==> src/rtl/pc_seq_unit.sv <==
// pc_seq_unit: fetch-stage program counter.
// Holds the PC, produces the sequential PC (pc_out + INC), and picks the next PC
// from sequential, PC-relative branch and absolute jump sources. A redirect seen
// while the pipeline is stalled is buffered and applied when the stall drops.
// Optional build macro: PC_ALIGN_CHECK_EN (misaligned targets trap to TRAP_VECTOR
// and pulse align_fault for one cycle).
module pc_seq_unit #(
    parameter int              WIDTH        = 32,
    parameter int              INC          = 4,
    parameter int              IMM_W        = 16,
    parameter logic [WIDTH-1:0] RESET_VECTOR = '0,
    parameter logic [WIDTH-1:0] TRAP_VECTOR  = WIDTH'(32'h0000_0080)
) (
    input  logic             clk,
    input  logic             rst_n,
    input  logic             stall,
    input  logic             branch_taken,
    input  logic [IMM_W-1:0] branch_imm,
    input  logic             jump,
    input  logic [WIDTH-1:0] jump_target,
    output logic [WIDTH-1:0] pc_out,
    output logic [WIDTH-1:0] adder1_out,
    output logic             pc_valid,
    output logic             redirect_pending,
    output logic             align_fault
);

    localparam logic [WIDTH-1:0] INC_W = WIDTH'(INC);

    typedef enum logic {
        ST_RUN  = 1'b0,
        ST_PEND = 1'b1
    } state_t;

    state_t             state_q, state_d;
    logic [WIDTH-1:0]   pc_q, pc_d;
    logic [WIDTH-1:0]   pend_target_q, pend_target_d;
    logic               pend_valid_q, pend_valid_d;
    logic               started_q;

    logic [WIDTH-1:0]   imm_ext;
    logic [WIDTH-1:0]   branch_tgt;
    logic               redirect;
    logic [WIDTH-1:0]   redir_tgt;
    logic               apply;
    logic [WIDTH-1:0]   apply_tgt;

`ifdef PC_ALIGN_CHECK_EN
    logic               align_fault_q, align_fault_d;
`endif

    // Sequential PC and branch target arithmetic (both wrap modulo 2^WIDTH)
    always_comb begin
        adder1_out = pc_q + INC_W;
        imm_ext    = {{(WIDTH-IMM_W){branch_imm[IMM_W-1]}}, branch_imm};
        branch_tgt = adder1_out + (imm_ext << 2);
        redirect   = jump | branch_taken;
        redir_tgt  = jump ? jump_target : branch_tgt;
    end

    // Next-state logic: PC selection, stall buffering and optional alignment trap
    always_comb begin
        state_d       = state_q;
        pc_d          = pc_q;
        pend_target_d = pend_target_q;
        pend_valid_d  = pend_valid_q;
        apply         = 1'b0;
        apply_tgt     = pc_q;
`ifdef PC_ALIGN_CHECK_EN
        align_fault_d = 1'b0;
`endif

        case (state_q)
            ST_RUN: begin
                if (!stall) begin
                    if (redirect) begin
                        apply     = 1'b1;
                        apply_tgt = redir_tgt;
                    end else begin
                        pc_d = adder1_out;
                    end
                end else if (redirect) begin
                    pend_target_d = redir_tgt;
                    pend_valid_d  = 1'b1;
                    state_d       = ST_PEND;
                end
            end
            ST_PEND: begin
                if (stall) begin
                    // newest redirect overwrites the buffered one
                    if (redirect) begin
                        pend_target_d = redir_tgt;
                    end
                end else begin
                    // a live redirect on the release cycle beats the buffer
                    apply        = 1'b1;
                    apply_tgt    = redirect ? redir_tgt : pend_target_q;
                    pend_valid_d = 1'b0;
                    state_d      = ST_RUN;
                end
            end
            default: begin
                state_d      = ST_RUN;
                pend_valid_d = 1'b0;
            end
        endcase

        // Targets are only checked when applied, so a buffered misaligned
        // redirect traps on the release cycle rather than at capture.
        if (apply) begin
`ifdef PC_ALIGN_CHECK_EN
            if ((apply_tgt % INC_W) != '0) begin
                pc_d          = TRAP_VECTOR;
                align_fault_d = 1'b1;
                pend_valid_d  = 1'b0;
                pend_target_d = '0;
                state_d       = ST_RUN;
            end else begin
                pc_d = apply_tgt;
            end
`else
            pc_d = apply_tgt;
`endif
        end
    end

    // State registers with asynchronous active-low reset
    always_ff @(posedge clk or negedge rst_n) begin
        if (!rst_n) begin
            state_q       <= ST_RUN;
            pc_q          <= RESET_VECTOR;
            pend_target_q <= '0;
            pend_valid_q  <= 1'b0;
            started_q     <= 1'b0;
        end else begin
            state_q       <= state_d;
            pc_q          <= pc_d;
            pend_target_q <= pend_target_d;
            pend_valid_q  <= pend_valid_d;
            started_q     <= 1'b1;
        end
    end

`ifdef PC_ALIGN_CHECK_EN
    // One-cycle alignment fault pulse
    always_ff @(posedge clk or negedge rst_n) begin
        if (!rst_n) begin
            align_fault_q <= 1'b0;
        end else begin
            align_fault_q <= align_fault_d;
        end
    end

    assign align_fault = align_fault_q;
`else
    assign align_fault = 1'b0;
`endif

    assign pc_out           = pc_q;
    assign pc_valid         = started_q & ~stall;
    assign redirect_pending = pend_valid_q;

endmodule

==> config.mk <==
export PLATFORM = ihp-sg13g2
export DESIGN_NAME = pc_seq_unit
export DESIGN_NICKNAME = d
export VERILOG_FILES = /design/src/rtl/pc_seq_unit.sv
export SDC_FILE = /design/constraint.sdc
export NUM_CORES = 1
export LEC_CHECK = 0
export BUFFER_PORTS_ARGS = -buffer_cell sg13g2_buf_2
export CAP_MARGIN = 20
export CORE_UTILIZATION = 45
export DETAILED_ROUTE_END_ITERATION = 7
export HOLD_SLACK_MARGIN = 0.03
export PLACE_DENSITY = 0.71
export SETUP_SLACK_MARGIN = 0.05
export SLEW_MARGIN = 15
export SYNTH_ARGS = -nofsm -noshare
export SYNTH_HDL_FRONTEND = slang
export SYNTH_SLANG_ARGS = --single-unit
export TNS_END_PERCENT = 5
==> constraint.sdc <==
create_clock -name clk -period 2.5 [get_ports clk]
set_clock_uncertainty 0.2 [all_clocks]
set_input_delay 0.5 -clock clk [delete_from_list [all_inputs] [get_ports clk]]
set_output_delay 0.5 -clock clk [all_outputs]
set_load 0.02 [all_outputs]
== Yosys cells after proc, flatten, opt, wreduce, memory -nomap -nowiden ==
Index checks and enable logic that the tools add are counted.

* Register bits: 67
* Bits in latches: 0
* Memory bits (writable): 0
* Bits in read-only memories: 0
* Output and inout bits: 67
* Logic and storage cells: 43
* Memories kept: 0

* $add $sub $neg: 2
* $mul: 0
* Div/mod/pow operators: 0
* Order comparisons: 0
* Eq/ne operators: 8
* Shift operators: 0
* Muxes and demuxes: 22
* Bitwise logic cells: 4
* Reduce and logical (&&, ||, !) cells: 2

{| class="wikitable"
|+ Operators with widths
! operator !! number
|-
| $mux W32 || 10
|-
| $pmux W32 S2 || 1
|-
| $add A32 B3 Y32 const B || 1
|-
| $add A32 B32 Y32 || 1
|-
| $mux W1 || 8
|-
| $ne A2 B2 Y1 const B || 4
|-
| $ne A2 B1 Y1 const B || 3
|-
| $pmux W1 S2 || 3
|-
| $reduce_and A6 Y1 || 1
|-
| $ne A3 B3 Y1 const B || 1
|-
| $reduce_and A3 Y1 || 1
|-
| $not A1 Y1 || 2
|-
| $and A1 B1 Y1 || 1
|-
| $or A1 B1 Y1 || 1
|}

== Logic depth before layout (Yosys ltp) ==
Gate-level depths: netlist of the first run.

* Word-level depth: 7
* Depth in mapped cells: 18
* Depth with buffers taken out: 13

== Worst setup path before layout of the first run ==
OpenSTA, ideal clock, no wires.

* Path type: flip-flop to flip-flop
* From: register pc_q[9] (netlist: pc_out[9])
* To: register pc_q[29] (netlist: pc_out[29])
* Arrival time: 2.445 ns
* Data required time: 2.171 ns
* Slack: -0.274 ns
* Cell stages (with the launch flop): 17
* Path through: dfrbpq_1 buf_2 and4_1 buf_1 nand3_1 buf_2 xnor2_1 nor2_2 o21ai_1 nor3_1 o21ai_1 a21o_1 buf_8 nand3b_1 a221oi_1 mux2_1 nor3_1

* Longest elaborated chain between the ends: 7

{| class="wikitable"
|+ RTL lines
! what !! RTL line !! RTL
|-
| from (decl) || 36 || <nowiki>logic [WIDTH-1:0] pc_q, pc_d;</nowiki>
|-
| from (signal assigned) || 137 || <nowiki>pc_q <= pc_d;</nowiki>
|-
| $add A32 B3 Y32 (*) || 54 || <nowiki>adder1_out = pc_q + INC_W;</nowiki>
|-
| via adder1_out[11] || 22 || <nowiki>output logic [WIDTH-1:0] adder1_out,</nowiki>
|-
| $add A32 B32 Y32 (*) || 56 || <nowiki>branch_tgt = adder1_out + (imm_ext << 2);</nowiki>
|-
| $mux W32 (*) || 58 || <nowiki>redir_tgt = jump ? jump_target : branch_tgt;</nowiki>
|-
| $mux W32 || 76 || <nowiki>if (redirect) begin</nowiki>
|-
| $mux W32 (on tied branches) || 89, 75 ||
|-
| $pmux W32 S2 (*) || 73 || <nowiki>case (state_q)</nowiki>
|-
| $mux W32 (*) || 110 || <nowiki>if (apply) begin</nowiki>
|}

Mark *: on every way through the listed nets, which the timed path passes. The rest lies on a longest branch. The select of a mux whose other input is x is not followed.
A chain may end at the register's enable or synchronous reset.

== Worst setup path in the final report of the first run ==
* From: register pc_q[2] (netlist: pc_out[2])
* To: register pend_target_q[22]

* Longest elaborated chain between the ends: 5

{| class="wikitable"
|+ RTL lines
! what !! RTL line !! RTL
|-
| $add A32 B3 Y32 || 54 ||
|-
| $add A32 B32 Y32 || 56 ||
|-
| $mux W32 || 58 ||
|-
| $mux W32 || 82, 91 ||
|-
| $mux W32 || 75, 89 ||
|-
| to (signal assigned) || 138 || <nowiki>pend_target_q <= pend_target_d;</nowiki>
|-
| to (decl) || 37 || <nowiki>logic [WIDTH-1:0] pend_target_q, pend_target_d;</nowiki>
|}

No other way between the ends. The select of a mux whose other input is x is not followed.

==> metrics.csv, run 1 <==
metric,value,unit
status,finished with violations,
violated checks,"fanout limit, setup timing",
Placed Cells,1276,
H-tree levels,4,
die area,0.0404,mm^2
final hold vios,0,
Starting Density,0.460,
CORE AREA,0.0269,mm^2
share of the synthesized area in the top cell type,0.265,
clk sink count,67,
sequential share of the synthesized area,0.265,
"slowest stage delay, CP",210,ps
commonest cells in the netlist,"116 x o21ai_1, 97 x nand2_1, 84 x buf_1",
Die Width,201,um
Synth Area per Inst,12.4,um^2
Pleak,771,nW
CP Data Arrival Time,2740,ps
crit-path max FO,7,
Tot Pwr,5.10,mW
first-pass GRT wire length,53600,um
drt wl/cell,26.3,um
DP HPWL,27900,um
Global Route Usage Sum,0.115,
syn_nets,1053,
Synth Instances,1000,
Achievable Freq,0.361,GHz
1st-pass router iterations,5,
max-slew violations,0,
Final ANT Viol Nets,0,
Max-Cap Viols,0,
routability cong.,0.513,
critical path class,reg2reg,
max_slew headroom,0.826,
hold buffers post-CTS,0,
synth warn,1,
chip height,201,um
largest net degree at the start of global routing,17,
"non-filler cells, final",1344,
Yosys top cell by area,dfrbpq_1,
CP startpoint kind,flip-flop,
Hold Slack,82.2,ps
Port Buf Inserts,118,
highest-delay cell along the critical path,dfrbpq_2,
vias per cell,6.32,
post-route worst setup slack,-268,ps
Worst-Skew Late Latency,290,ps
clock root buffer master,buf_8,
min Tclk post-route,2770,ps
Final Cycle Share,1.11,
final WL,35400,um
crit-path cells,buf_2 > buf_8 > nand4_1 > buf_4 > o21ai_1 > buf_1 > buf_1 > buf_1 > buf_1 > buf_1 > buf_1 > o21ai_1 > a221oi_1 > buf_1 > and4_1 > o21ai_1 > a21oi_1 > nor3_1 > nor4_1 > a21o_1,
fin nets,1384,
vias in the first global route,8218,
clock buffer depth,2,
main area contributors after synthesis,"dfrbpq_1 27%, o21ai_1 8.5%, xnor2_1 6.4%",
"Setup violations, final",53,
Worst Max-Slew Pin Slew,436,ps
ys flop type,dfrbpq_1,
Ports,120,
Fillers,1575,
number of synthesized register bits,67,
antenna violations before repair,0,
Overflow after GRT,0,
Crit path top cell by count,buf_1,
"CTS clk-pin slew, worst paths",30,ps
power density cells,322,mW/mm^2
Tap Cells,0,
share of layout cells above drive strength 1,0.155,
dpl cell area,0.0146,mm^2
CP Capture Type,flip-flop,
Residual DRC,0,
Finished Cell Area,0.0159,mm^2
std cell rows,43,
vias after detailed routing,8495,
VDD IR-drop max,0.0114,V
DR iter-0 viols,602,
total CTS buffers,17,
Hold Crit Class,reg2reg,
synthesized cell area,0.0124,mm^2
n_diodes,0,
most frequent cell after synthesis,o21ai_1,
pins over their fanout limit,1,
CP required,2470,ps
unrepaired setup endpoints after global routing,yes,
area grow syn2layout,28.0,%
CTS tree,done,
post-synth cell types,35,
==> critical path, delay by kind of cell (launching register included) <==
kind,cells,cell delay [ps]
simple gates,4,570
compound gates,6,790
flops,1,210
buf+inv,10,890
==> sequential cells by signal (all words and copies together) (netlist names) <==
name              flops
started_q             1
state_q               1
pend_target_q        32
pc_out               32
redirect_pending      1
==> where the power goes <==
group / internal, mW / switching [mW] / total [mW]
logic: 0.790 / 1.09 / 1.88
registers: 1.71 / 0.109 / 1.82
clock network: 0.981 / 0.421 / 1.40
total: 3.48 / 1.62 / 5.10
==> kinds of logic after synthesis <==
group           after synthesis  share of synthesized area
flops                        67                      0.265
buf+inv                     153                     0.0950
mux                          27                     0.0397
other cells                   2                    0.00117
xor+xnor                     68                     0.0797
compound gates              273                      0.221
simple gates                410                      0.298
==> cell usage in the layout, fill, tap and decap left out, drive strengths merged, types with 6 or more instances in the layout <==
cell    instances
mux2           27
a21o           19
nand4          23
a22oi          38
nor4           18
or4             6
or2            13
xnor2          55
dfrbpq         67
nor3           31
xor2           13
a21oi          77
nor2           84
nand2b         17
and4            9
nand2          97
inv            62
and3           15
or3             8
buf           435
a221oi         23
nor2b           7
nand3b          8
nand3          44
and2           30
o21ai         116
==> worst paths after layout <==
path                                   from                 to  slack (ps)  cells past startpoint
setup / recovery                  pc_out[2]  pend_target_q[22]        -270                     20
hold / removal             pend_target_q[5]   pend_target_q[5]          80                      2
setup reg to reg                  pc_out[2]  pend_target_q[22]        -270                     20
hold reg to reg            pend_target_q[5]   pend_target_q[5]          80                      2
max in group asynchronous             rst_n   pend_target_q[2]        1200                      4
min in group asynchronous             rst_n         pc_out[30]         250                      1
==> metrics by stage <==
stage | utilization | worst slack (ps) | setup TNS, ps
floorplan | - | -197 | -1580
global placement | 0.541 | -201 | -4900
detailed placement | 0.541 | -268 | -7410
CTS | 0.582 | -226 | -4150
global route | 0.589 | -435 | -16520
finish | 0.589 | -268 | -7720
==> per-layer routing <==
| layer | track usage | routed length [um] | up-vias |
|---|---|---|---|
| Metal5 | 0 | 20 | - |
| Metal4 | 0.00376 | 2050 | 4 |
| Metal3 | 0.191 | 16200 | 342 |
| Metal2 | 0.272 | 17100 | 3920 |
| Metal1 | - | - | 4229 |
==> area by class of cell <==
class,instances,area [um^2],area share
tie,2,14.5,0.000916
timing repair buffer,416,3470,0.219
clock buffer,19,764,0.0482
clock inverter,13,70.8,0.00446
multi-input combinational,778,7970,0.503
sequential,67,3290,0.208
inverter,49,272,0.0172
==> timing repair <==
action | CTS | global route
setup buffers | 23 | 15
pin swaps | 17 | 28
gates resized for setup | 18 | 20
setup endpoints to repair | 50 | 65
(Power assumes the default switching activity.)
==> run 2: changes to the inputs <==
--- a/config.mk
+++ b/config.mk
@@ -10,7 +10,7 @@
 export CORE_UTILIZATION = 45
 export DETAILED_ROUTE_END_ITERATION = 7
 export HOLD_SLACK_MARGIN = 0.03
-export PLACE_DENSITY = 0.71
+export PLACE_DENSITY = 0.68
 export SETUP_SLACK_MARGIN = 0.05
 export SLEW_MARGIN = 15
 export SYNTH_ARGS = -nofsm -noshare
==> constraint.sdc (replaced) <==
create_clock -name clk -period 3.19 [get_ports clk]
set_clock_uncertainty 0.2 [all_clocks]
set_input_delay 0.638 -clock clk [delete_from_list [all_inputs] [get_ports clk]]
set_output_delay 0.638 -clock clk [all_outputs]
set_load 0.02 [all_outputs]
==> metrics.csv, run 2 (same netlist as run 1, synthesis figures left out) <==
metric,value,unit
VDD IR-drop max,0.0105,V
Switch Pwr,1.21,mW
Metal4 WL,1890,um
vias after detailed routing,7805,
Clk pwr share,0.288,
power density cells,266,mW/mm^2
1st-pass router iterations,6,
Max-Cap Viols,0,
Final Cycle Share,0.940,
Routed Metal3 length,16000,um
vias in the first global route,7463,
Switching Share,0.318,
final core utilization,0.532,
Die Width,201,um
max-slew violations,0,
clk sink count,67,
crit-path max FO,8,
die area,0.0404,mm^2
pins over their fanout limit,1,
fin nets,1207,
"Setup violations, final",0,
Logic pwr share,0.336,
Final ANT Viol Nets,0,
post-route worst setup slack,190,ps
Tot Pwr,3.81,mW
sequential share of power,0.376,
CTS tree,done,
Place WS,143,ps
status,finished with violations,
Starting Density,0.460,
hold buffers post-CTS,0,
dpl cell area,0.0133,mm^2
largest net degree at the start of global routing,17,
final hold vios,0,
critical path class,reg2out,
Global Route Usage Sum,0.110,
chip height,201,um
vias per cell,6.70,
"leading cell type in the layout, fill and taps excluded",buf_2,
area grow syn2layout,15.6,%
reg2reg setup slack,220,ps
clock buffer depth,2,
Power Internal,2.60,mW
"CTS clk-pin slew, worst paths",30,ps
Port Buf Inserts,118,
Placed Cells,1122,
Top Metal Used,Metal5,
CP required,2350,ps
Overflow after GRT,0,
DP HPWL,27300,um
max_slew headroom,0.795,
Hold Slack,86.7,ps
Residual DRC,0,
DR iter-0 viols,601,
Hold Crit Class,reg2reg,
setup_tns,0,ps
CORE AREA,0.0269,mm^2
Ports,120,
H-tree levels,4,
CP Capture Type,primary output,
Pleak,848,nW
Finished Cell Area,0.0143,mm^2
routability cong.,0.509,
unrepaired setup endpoints after global routing,yes,
CP Data Arrival Time,2160,ps
antenna violations before repair,0,
total CTS buffers,17,
drt wl/cell,29.2,um
clock root buffer master,buf_8,
DRT Metal2 WL,16100,um
CP startpoint kind,flip-flop,
Worst-Skew Late Latency,300,ps
most frequent cells in the layout,"127 x buf_2, 116 x o21ai_1, 109 x buf_1, 97 x nand2_1, 83 x nor2_1",
Achievable Freq,0.333,GHz
share of layout cells above drive strength 1,0.133,
Tap Cells,0,
Worst Max-Slew Pin Slew,515,ps
std cell rows,43,
"non-filler cells, final",1165,
first-pass GRT wire length,50800,um
n_diodes,0,
min Tclk post-route,3000,ps
violated checks,fanout limit,
final WL,34000,um
-- run 2: worst max-delay path: stages, from the launching register on --
cell and delay [ps]:
dfrbpq_1 270, and4_1 260, nand3_1 170, nor3_2 170, nand4_1 200, nor3_1 260, xnor2_1 220, inv_1 160
buf_2 130
-- run 2: power by group through the flow --
stage / Sequential [mW] / Combinational (mW) / Clock [mW]
after detailed placement: 1.44 / 1.24 / 0
after floorplan: 1.44 / 0.884 / 0
final: 1.43 / 1.28 / 1.10
after CTS: 1.43 / 1.25 / 1.11
after global routing: 1.45 / 1.40 / 1.15
after global placement: 1.44 / 1.23 / 0
-- run 2: worst paths after layout --
path / startpoint / endpoint / cells past startpoint
setup / recovery: pc_out[11] / adder1_out[27] / 8
hold / removal: pend_target_q[20] / pend_target_q[20] / 2
setup reg to reg: pc_out[8] / pc_out[29] / 14
hold reg to reg: pend_target_q[20] / pend_target_q[20] / 2
max in group asynchronous: rst_n / pc_out[13] / 4
min in group asynchronous: rst_n / pc_out[24] / 1
-- run 2: repair_timing --
action,in CTS,in global routing
setup buffers,2,11
resized for setup,2,4
pin swaps,1,12
endpoints found under the setup margin,2,27
-- run 2: final cells by class --
cell class	count	area [um^2]
clock buffer	17	749
timing repair buffer	239	2000
tie	2	14.5
clock inverter	13	70.8
sequential	67	3280
fill	1649	12600
multi-input combinational	778	7930
inverter	49	267
-- run 2: layer usage --
metal / track usage / vias up
Metal5: 0 / -
Metal4: 0.00542 / 4
Metal3: 0.190 / 296
Metal2: 0.252 / 3643
Metal1: - / 3862
==> run 3: changes to the inputs <==
==> constraint.sdc (replaced) <==
create_clock -name clk -period 3.19 [get_ports clk]
set_clock_uncertainty 0.2 [all_clocks]
set_input_delay 0 -clock clk [delete_from_list [all_inputs] [get_ports clk]]
set_output_delay 0 -clock clk [all_outputs]
set_load 0.02 [all_outputs]
==> metrics.csv, run 3 (same netlist as run 1, synthesis figures left out) <==
metric,value,unit
status,finished with violations,
violated checks,fanout limit,
DP HPWL,27100,um
CP startpoint kind,flip-flop,
clk sink count,67,
clock buffer depth,2,
global routing Metal2 resource utilization,0.266,
vias per cell,6.67,
clock root buffer master,buf_8,
pins over their fanout limit,1,
unrepaired setup endpoints after global routing,yes,
max_slew headroom,0.817,
n_diodes,0,
Logic pwr share,0.346,
Residual DRC,0,
"leading cell type in the layout, fill and taps excluded",buf_2,
DR iter-0 viols,611,
antenna violations before repair,0,
vias after detailed routing,8094,
largest net degree at the start of global routing,17,
CP Data Arrival Time,2980,ps
Port Buf Inserts,118,
Worst Max-Slew Pin Slew,459,ps
Clk pwr share,0.284,
area grow syn2layout,22.6,%
Metal4 WL,2120,um
FF-to-FF Start,pc_out[5],
grt Metal3 use,0.195,
final core utilization,0.564,
Final ANT Viol Nets,0,
VDD IR-drop max,0.00730,V
share of layout cells above drive strength 1,0.131,
min-delay src,branch_imm[3],
die area,0.0404,mm^2
power density cells,257,mW/mm^2
Global Route Usage Sum,0.114,
Power Internal,2.66,mW
sequential share of power,0.370,
final WL,34600,um
Overflow after GRT,0,
routability cong.,0.512,
Starting Density,0.460,
Ports,120,
Tap Cells,0,
worst setup path startpoint,pc_out[5],
CORE AREA,0.0269,mm^2
max-slew violations,0,
Hold Crit Class,in2reg,
"Setup violations, final",0,
min Tclk post-route,3000,ps
CP required,3170,ps
H-tree levels,4,
multi-input logic area,0.00795,mm^2
DRT Metal2 WL,16300,um
Final Cycle Share,0.940,
Metal4 usage,0.00111,
drt wl/cell,28.5,um
gr busiest metal,Metal2,
FF+latch area,0.00329,mm^2
Routed Metal3 length,16100,um
Die Width,201,um
fin nets,1256,
Worst-Skew Late Latency,310,ps
CTS tree,done,
vias in the first global route,7920,
Pleak,820,nW
Achievable Freq,0.333,GHz
std cell rows,43,
Fillers,1569,
most frequent cells in the layout,"125 x buf_2, 116 x o21ai_1, 105 x buf_1, 97 x nand2_1, 82 x nor2_1",
total CTS buffers,17,
Max-Cap Viols,0,
1st-pass router iterations,5,
first-pass GRT wire length,52900,um
Switch Pwr,1.23,mW
crit-path max FO,5,
Switching Share,0.317,
critical path class,reg2reg,
Tot Pwr,3.89,mW
final hold vios,0,
"CTS clk-pin slew, worst paths",30,ps
CP Capture Type,flip-flop,
chip height,201,um
==> run 3: changes by cell type in the layout (fill, tap and decap cells not counted), moves of 2 or more <==
cell	before	now
buf_1	109	105
buf_2	127	125
buf_8	3	1
dfrbpq_1	67	63
dfrbpq_2	0	4
dlygate4sd3_1	0	56
==> run 3: worst max-delay path, stage by stage (launching register included) <==
cell and delay (ps):
dfrbpq_1 220, nand4_1 280, o21ai_1 180, nand4_1 190, or4_1 230, o21ai_1 80, nor3_1 120, o21ai_1 150
buf_2 110, a21o_1 140, nand3_1 120, a221oi_1 160, nor3_1 100, a221oi_1 170, dlygate4sd3_1 410
==> run 3: worst paths after layout <==
path | slack, ps | cells after the start | to
max | 190 | 14 | pc_out[27]
min | 50 | 9 | pc_out[6]
max reg2reg | 190 | 14 | pc_out[27]
min reg2reg | 90 | 2 | pend_target_q[6]
max in group asynchronous | 1870 | 5 | pc_out[3]
min in group asynchronous | 120 | 2 | pend_target_q[28]
==> run 3: repair_timing <==
action,in CTS,in global routing
hold buffers,56,0
hold endpoints to repair,86,0
gates resized for setup,0,16
setup buffers,0,17
endpoints found under the setup margin,0,24
==> run 3: stage by stage <==
step           setup WS, ps  std cells  cell area, um^2  setup TNS [ps]  hold WS (ps)
2_1_floorplan           416       1000            12400               0          -103
3_3_place_gp            283       1111            13200               0          22.2
3_5_place_dp            206       1111            13200               0          20.9
4_1_cts                66.9       1197            15000               0          47.5
5_1_grt               -19.3       1214            15200           -19.3          42.7
6_report                191       1214            15200               0          52.1
==> run 3: per-layer routing <==
metal | vias to the layer above | part of all wire
Metal1 | 3959 | -
Metal2 | 3779 | 0.47
Metal3 | 346 | 0.47
Metal4 | 10 | 0.061
Metal5 | - | 0.0034
==> run 3: layout make-up <==
| type | count | area share |
|---|---|---|
| tie | 2 | 0.000956 |
| timing repair buffer | 288 | 0.187 |
| inverter | 49 | 0.0176 |
| clock inverter | 13 | 0.00466 |
| sequential | 67 | 0.217 |
| multi-input combinational | 778 | 0.524 |
| clock buffer | 17 | 0.0494 |
==> run 3: power by group through the flow <==
stage | Combinational, mW | Sequential (mW) | Clock [mW]
after floorplan | 0.884 | 1.44 | 0
after global placement | 1.22 | 1.44 | 0
after detailed placement | 1.23 | 1.44 | 0
after CTS | 1.30 | 1.44 | 1.12
after global routing | 1.47 | 1.46 | 1.17
final | 1.35 | 1.44 | 1.11
